`config.mk`:
```
export PLATFORM = ihp-sg13g2
export DESIGN_NAME = freq_change_sequencer
export DESIGN_NICKNAME = d
export VERILOG_FILES = /design/src/rtl/freq_change_sequencer.sv
export SDC_FILE = /design/constraint.sdc
export NUM_CORES = 1
export LEC_CHECK = 0
export BUFFER_PORTS_ARGS = -buffer_cell sg13g2_buf_2
export CORE_MARGIN = 18
export CORE_UTILIZATION = 60
export DETAILED_ROUTE_END_ITERATION = 16
export PLACE_DENSITY = 0.86
export SKIP_LAST_GASP = 1
export SLEW_MARGIN = 20
export SYNTH_ARGS = -nofsm -noshare
export SYNTH_HDL_FRONTEND = slang
export SYNTH_SLANG_ARGS = --single-unit
```
`constraint.sdc`:
```
create_clock -name pclk_i -period 2.87 [get_ports pclk_i]
set_input_delay 0.574 -clock pclk_i [delete_from_list [all_inputs] [get_ports pclk_i]]
set_output_delay 0.574 -clock pclk_i [all_outputs]
set_load 0.02 [all_outputs]
```
`src/rtl/freq_change_sequencer.sv`:
```
// Frequency-change sequencer: quiesces the memory controller, hands off to software
// for PLL reprogramming, waits for relock, and guards the whole sequence with a watchdog.
module freq_change_sequencer #(
  parameter int NB_FREQ     = 8,
  parameter int FIDX_W      = 5,
  parameter int QUIESCE_CYC = 4,
  parameter int WDT_CYC     = 64
) (
  input  logic              pclk_i,
  input  logic              prst_i,
  input  logic              start_freq_change_i,
  input  logic [FIDX_W-1:0] freq_index_i,
  input  logic              pll_freq_chng_done_i,
  input  logic              mc_idle_i,
  input  logic              pll_lock_i,
  output logic              freq_change_ready_o,
  output logic              freq_change_done_o,
  output logic              freq_change_error_o,
  output logic              watch_dog_timeout_o,
  output logic              pll_req_o,
  output logic [FIDX_W-1:0] pll_freq_sel_o,
  output logic [FIDX_W-1:0] cur_freq_index_o,
  output logic              busy_o
);

  localparam int Q_W   = (QUIESCE_CYC < 1) ? 1 : $clog2(QUIESCE_CYC + 1);
  localparam int WDT_W = (WDT_CYC < 2) ? 1 : $clog2(WDT_CYC + 1);
  localparam logic [Q_W-1:0]   Q_LAST    = Q_W'((QUIESCE_CYC > 0) ? QUIESCE_CYC - 1 : 0);
  localparam logic [WDT_W-1:0] WDT_LAST  = WDT_W'((WDT_CYC > 0) ? WDT_CYC - 1 : 0);
  localparam logic [WDT_W-1:0] WDT_MAX   = WDT_W'(WDT_CYC);
  localparam logic [FIDX_W:0]  NB_FREQ_L = (FIDX_W + 1)'(NB_FREQ);

  typedef enum logic [2:0] {
    S_IDLE, S_QUIESCE, S_READY, S_WAIT_PLL, S_RELOCK, S_DONE, S_ERR
  } state_e;

  state_e            state_q, state_d;
  logic              start_q;
  logic              start_blk_q;
  logic [Q_W-1:0]    q_cnt_q, q_cnt_d;
  logic [WDT_W-1:0]  wdt_q, wdt_d;
  logic [FIDX_W-1:0] sel_q, sel_d;
  logic [FIDX_W-1:0] cur_q, cur_d;
  logic              timeout_d;
  logic              ready_q, done_q, err_q, wdt_to_q, pll_req_q, busy_q;
  logic              start_edge, idx_bad, active, wdt_hit;

  always_comb begin
    // A start level held across reset release is blocked for the first cycle.
    start_edge = start_freq_change_i & ~start_q & ~start_blk_q;
    idx_bad    = ({1'b0, freq_index_i} >= NB_FREQ_L);
    active     = (state_q inside {S_QUIESCE, S_READY, S_WAIT_PLL, S_RELOCK});
    wdt_hit    = active && (wdt_q >= WDT_LAST);

    state_d   = state_q;
    q_cnt_d   = q_cnt_q;
    wdt_d     = wdt_q;
    sel_d     = sel_q;
    cur_d     = cur_q;
    timeout_d = 1'b0;

    if (active && (wdt_q != WDT_MAX)) wdt_d = wdt_q + 1'b1;

    case (state_q)
      S_IDLE: begin
        if (start_edge) begin
          if (idx_bad) begin
            state_d = S_ERR;
          end else if (freq_index_i == cur_q) begin
            // Latching the (equal) index keeps the DONE-cycle update of cur a no-op.
            sel_d   = freq_index_i;
            state_d = S_DONE;
          end else begin
            sel_d   = freq_index_i;
            q_cnt_d = '0;
            wdt_d   = '0;
            state_d = S_QUIESCE;
          end
        end
      end
      S_QUIESCE: begin
        if (q_cnt_q < Q_LAST) q_cnt_d = q_cnt_q + 1'b1;
        if ((q_cnt_q >= Q_LAST) && mc_idle_i) state_d = S_READY;
      end
      S_READY:    state_d = S_WAIT_PLL;
      S_WAIT_PLL: if (pll_freq_chng_done_i) state_d = S_RELOCK;
      S_RELOCK:   if (pll_lock_i) state_d = S_DONE;
      S_DONE: begin
        cur_d   = sel_q;
        state_d = S_IDLE;
      end
      S_ERR:      state_d = S_IDLE;
      default:    state_d = S_IDLE;
    endcase

    // A completion in the expiry cycle takes priority over the watchdog.
    if (wdt_hit && (state_d != S_DONE)) begin
      state_d   = S_ERR;
      timeout_d = 1'b1;
    end
  end

  always_ff @(posedge pclk_i) begin
    if (prst_i) begin
      state_q     <= S_IDLE;
      start_q     <= 1'b0;
      start_blk_q <= start_freq_change_i;
      q_cnt_q     <= '0;
      wdt_q       <= '0;
      sel_q       <= '0;
      cur_q       <= '0;
      ready_q     <= 1'b0;
      done_q      <= 1'b0;
      err_q       <= 1'b0;
      wdt_to_q    <= 1'b0;
      pll_req_q   <= 1'b0;
      busy_q      <= 1'b0;
    end else begin
      state_q     <= state_d;
      start_q     <= start_freq_change_i;
      start_blk_q <= 1'b0;
      q_cnt_q     <= q_cnt_d;
      wdt_q       <= wdt_d;
      sel_q       <= sel_d;
      cur_q       <= cur_d;
      ready_q     <= (state_d == S_READY);
      done_q      <= (state_d == S_DONE);
      err_q       <= (state_d == S_ERR);
      wdt_to_q    <= timeout_d;
      pll_req_q   <= (state_d == S_RELOCK);
      busy_q      <= (state_d != S_IDLE);
    end
  end

  assign freq_change_ready_o = ready_q;
  assign freq_change_done_o  = done_q;
  assign freq_change_error_o = err_q;
  assign watch_dog_timeout_o = wdt_to_q;
  assign pll_req_o           = pll_req_q;
  assign pll_freq_sel_o      = sel_q;
  assign cur_freq_index_o    = cur_q;
  assign busy_o              = busy_q;

endmodule

```
### Yosys cells after proc, flatten, opt, wreduce, memory -nomap -nowiden

Cells that the tools add are included.

| cells by class | value |
|---|---|
| $add $sub $neg | 2 |
| $lt $le $gt $ge | 4 |
| equality and inequality tests | 16 |
| muxes and demuxes | 19 |
| bitwise logic cells | 5 |
| reduce and logical (&&, ||, !) cells | 10 |

Operators by type and width:

| operator | count |
|---|---|
| $mux W7 | 5 |
| $mux W3 | 11 |
| $eq A3 B3 Y1 const B | 5 |
| $pmux W3 S5 | 1 |
| $eq A3 B2 Y1 const B | 3 |
| $add A7 B1 Y7 const B | 1 |
| $ge A7 B6 Y1 const B | 1 |
| $ne A7 B7 Y1 const B | 1 |
| $ne A2 B2 Y1 const B | 3 |
| $pmux W3 S2 | 1 |
| $eq A5 B5 Y1 | 1 |
| $ge A5 B4 Y1 const B | 1 |
| $reduce_and A5 Y1 | 1 |
| $logic_and A1 B1 Y1 | 4 |
| $reduce_bool A4 Y1 | 1 |
| $add A3 B1 Y3 const B | 1 |
| $eq A3 B1 Y1 const B | 1 |
| $ge A3 B2 Y1 const B | 1 |
| $logic_not A3 Y1 | 1 |
| $lt A3 B2 Y1 const B | 1 |
| $ne A3 B3 Y1 const B | 1 |
| $not A1 Y1 | 3 |
| $reduce_and A3 Y1 | 1 |
| $reduce_bool A3 Y1 | 1 |
| other kinds (4) | 5 |

| word-level totals | value |
|---|---|
| flip-flop bits (word level) | 31 |
| word-level logic and storage cells | 69 |

### Depth between registers and ports, before layout

| logic depth | value |
|---|---|
| depth after elaboration | 9 |
| mapped depth | 8 |
| gate-level depth less buffers | 5 |

### Worst setup path before layout

No wires, ideal clock.

| timing path | value |
|---|---|
| path type | input -> register |
| start | in start_freq_change_i |
| end | reg q_cnt_q[0] |
| setup time | 0.121 ns |
| arrival | 1.191 ns |
| setup slack | 1.557 ns |
| stages | 7 |
| buffers on the path | 2 |
| cells stage by stage | nand2b_1 -> nor3_2 -> and2_1 -> buf_8 -> a21o_2 -> buf_8 -> o21ai_1 |

| on the way | value |
|---|---|
| longest elaborated chain between the ends | 4 |

Ends and longest elaborated chain:

| what | line | RTL |
|---|---|---|
| start: declaration | 11 | `input logic start_freq_change_i,` |
| $and A1 B1 Y1 (2 in a row) | 50 | `start_edge = start_freq_change_i & ~start_q & ~start_blk_q;` |
| $ne A2 B2 Y1 (no line) | -- |  |
| $reduce_and A5 Y1 (no line) | -- |  |
| end signal: assignment | 122 | `q_cnt_q <= q_cnt_d;` |
| end: declaration | 40 | `logic [Q_W-1:0] q_cnt_q, q_cnt_d;` |

No other way between the ends.
A chain may end at the register's enable or synchronous reset.

### Final worst setup path

Same ends and word-level chain as after synthesis.

==> flow_summary.ini <==
[setup_path]
cp_cell_sequence = buf_2 -> nand2b_1 -> nor3_2 -> and2_1 -> a21o_2 -> buf_1 -> o21ai_1
end_kind = register
arrival_ns = 1.47
crit_type = primary input to register
slowest_delay_ns = 0.20
cp_max_fo = 7
cpMaxStageDelayCell = and2_1
r2r_cells = 6
worstPathRequired_ns = 2.99
startpoint_type = primary input

[sta]
tightest_slew_ns = 0.344
slew_headroom_pct = 86.3
fin_skew_ns = 0.00771
fanout_violations = 0
fin_crit_sh_pct = 47.1
fmax_mhz = 740
hold_viol_final = 0
finalCriticalPeriod_ns = 1.35
setup_viol = 0
rsz0062_at_grt = false
setup_tns_ns = 0
holdWs_ns = 0.305
slew_viol_final = 0
fin_ws_ns = 1.52

[detailed_routing]
postRouteAntennaNets = 0
routed_wl_microns = 4660
drc = 0
routedWlPerCell_microns = 21.4
vias_per_cell = 5.44
via_count = 1187
drt_iter0_drc = 92
dr.pass1.iters = 4

[floorplanning]
die-area_sq_um = 11100
die_width_microns = 105
std_cell_rows = 18
num_io_pins = 27
die_h_microns = 105
tapCellCount = 0
core_sq_um = 4670
initial_core_util_pct = 61.4

[outcome]
status = finished, final reports clean

[placement]
dp_slack_ns = 1.27
post-dp-hpwl_microns = 3790
post-place-cells = 208
io_buffers = 26
place.gp.congestion = 0.475
place_area_sq_um = 3270

[final_layout]
post-route-cell-area_sq_um = 3360
fin_nets = 230
utilization_pct = 72.0
layoutNonFillerInstCount = 218
drive_above_1_share_pct = 21.1
antenna_cells = 0
area_growth_syn_to_layout_pct = 17.1

[clocking]
cts_tree = done
htree_levels = 3
insertion_delay_ns = 0.24
numClockSinks = 31
clk_pin_slew_worst_paths_ns = 0.05
cts_setup_buffers = 0
root_buffer = buf_2
ctsResizeCount = 0
cts.path.max_buffers = 2
ctsHoldBuffers = 0
numCtsBuffers = 9

[power]
comb_power_share_pct = 15.2
clockPowerShare_pct = 16.5
powerDensity_nw_per_um2 = 278
sequentialPowerShare_pct = 68.3
p_int_mw = 0.750
power_leakage_nw = 100
p_sw_share_pct = 19.6
finalPower_mw = 0.933
p_sw_mw = 0.183
ir_drop_mv = 4.89

[global_routing]
grt_pass1_wl_microns = 7590
use_metal2_pct = 19.4
gr-usage-all-layers_pct = 6.57
grt.overflow.total = 0
grtUsagemetal3_pct = 8.38
grt_antenna_before_repair = 0
grt-busiest-layer = Metal2
global_route.usage.metal4_pct = 0
grt_max_degree = 9
grt_pass1_vias = 1200

[synth]
postSynthCellCount = 152
synth-seq-cells = 31
yosys_warnings = 1
synth_top_area_share_pct = 52.9
syn_area_per_cell_sq_um = 18.9
ys_types = 38
synth_largest_area_cell = dfrbpq_1
yosysSeqAreaShare_pct = 52.9
synth_area_leaders = dfrbpq_1, xor2_1, mux2_1, nor2_1, nor2b_1
netlist_area_sq_um = 2870

[worst_hold_path]
hp-class = register to register
min_path_cells = 1

[job]
cap_violations = 0
## worst max-delay path: cells and delay by family
| kind | cells | cell delay, ns |
|---|---|---|
| AOI/OAI and AO/OA | 2 | 0.26 |
| buffers and inverters | 2 | 0.22 |
| and+or+nand+nor | 3 | 0.41 |
## state kept, by name, indices dropped and copies added, names as in the netlist, 3 cells and up
register and count:
wdt_q 7, state_q 3, q_cnt_q 3, cur_freq_index_o 5, pll_freq_sel_o 5
## cells by family after synthesis
family          after synthesis  share of synthesized area, %
simple gates                 71                          23.8
compound gates               19                          7.40
flops                        31                          52.9
xor+xnor                     12                          6.07
mux                           9                          5.76
buf+inv                       9                          3.80
other cells                   1                         0.253
## final timing paths
kind	startpoint	to	slack, ns
worst max-delay path	start_freq_change_i	q_cnt_q[0]	1.52
worst min-delay path	pll_freq_sel_o[4]	pll_freq_sel_o[4]	0.31
worst max register to register	state_q[0]	q_cnt_q[0]	1.65
worst min register to register	pll_freq_sel_o[4]	pll_freq_sel_o[4]	0.31
## per-layer routing
layer	vias up	part of all wire, %	routed length [microns]
Metal1	639	-	-
Metal2	512	61	2840
Metal3	34	35	1650
Metal4	2	3.6	166
Metal5	-	0.043	2
## Yosys cell counts
master	number
nor2b_1	11
dfrbpq_1	31
and2_1	9
xnor2_1	1
or2_2	1
and4_1	2
nor3_1	2
nand3_1	5
nand3b_1	2
or2_1	2
a21o_2	1
nand2_1	6
a221oi_1	2
inv_1	3
a22oi_1	1
mux2_2	1
tiehi	1
nor3_2	1
mux2_1	8
nand2b_1	5
and3_1	1
nor2_1	14
nor4_1	1
or4_1	2
a21oi_2	2
nand4_1	1
buf_8	3
xor2_1	11
nor2_2	1
nor2b_2	1
or3_1	1
a21oi_1	6
nor4_2	1
and2_2	1
o21ai_1	4
a21o_1	3
nand2b_2	1
buf_1	3
## area by class of cell
class / instances / area [sq um]
inverter: 3 / 16.3
sequential: 31 / 1520
fill: 216 / 1310
clock inverter: 1 / 5.44
tie: 31 / 225
clock buffer: 9 / 81.6
timing repair buffer: 32 / 279
multi-input combinational: 111 / 1230
## cell usage in the layout, fill, tap and decap left out, types with 5 or more instances in the layout
master / n
buf_2: 35
dfrbpq_1: 31
tiehi: 31
nor2_1: 14
xor2_1: 11
nor2b_1: 11
and2_1: 9
mux2_1: 8
nand2_1: 6
a21oi_1: 6
buf_1: 6
nand2b_1: 5
nand3_1: 5
## power groups by stage
stage | combinational [mW] | clock (mW) | sequential, mW
finish | 0.142 | 0.154 | 0.637
global route | 0.157 | 0.178 | 0.639
CTS | 0.141 | 0.157 | 0.637
detailed placement | 0.140 | 0 | 0.646
global placement | 0.135 | 0 | 0.644
floorplan | 0.107 | 0 | 0.647
Power figures use the tool's default switching activity.
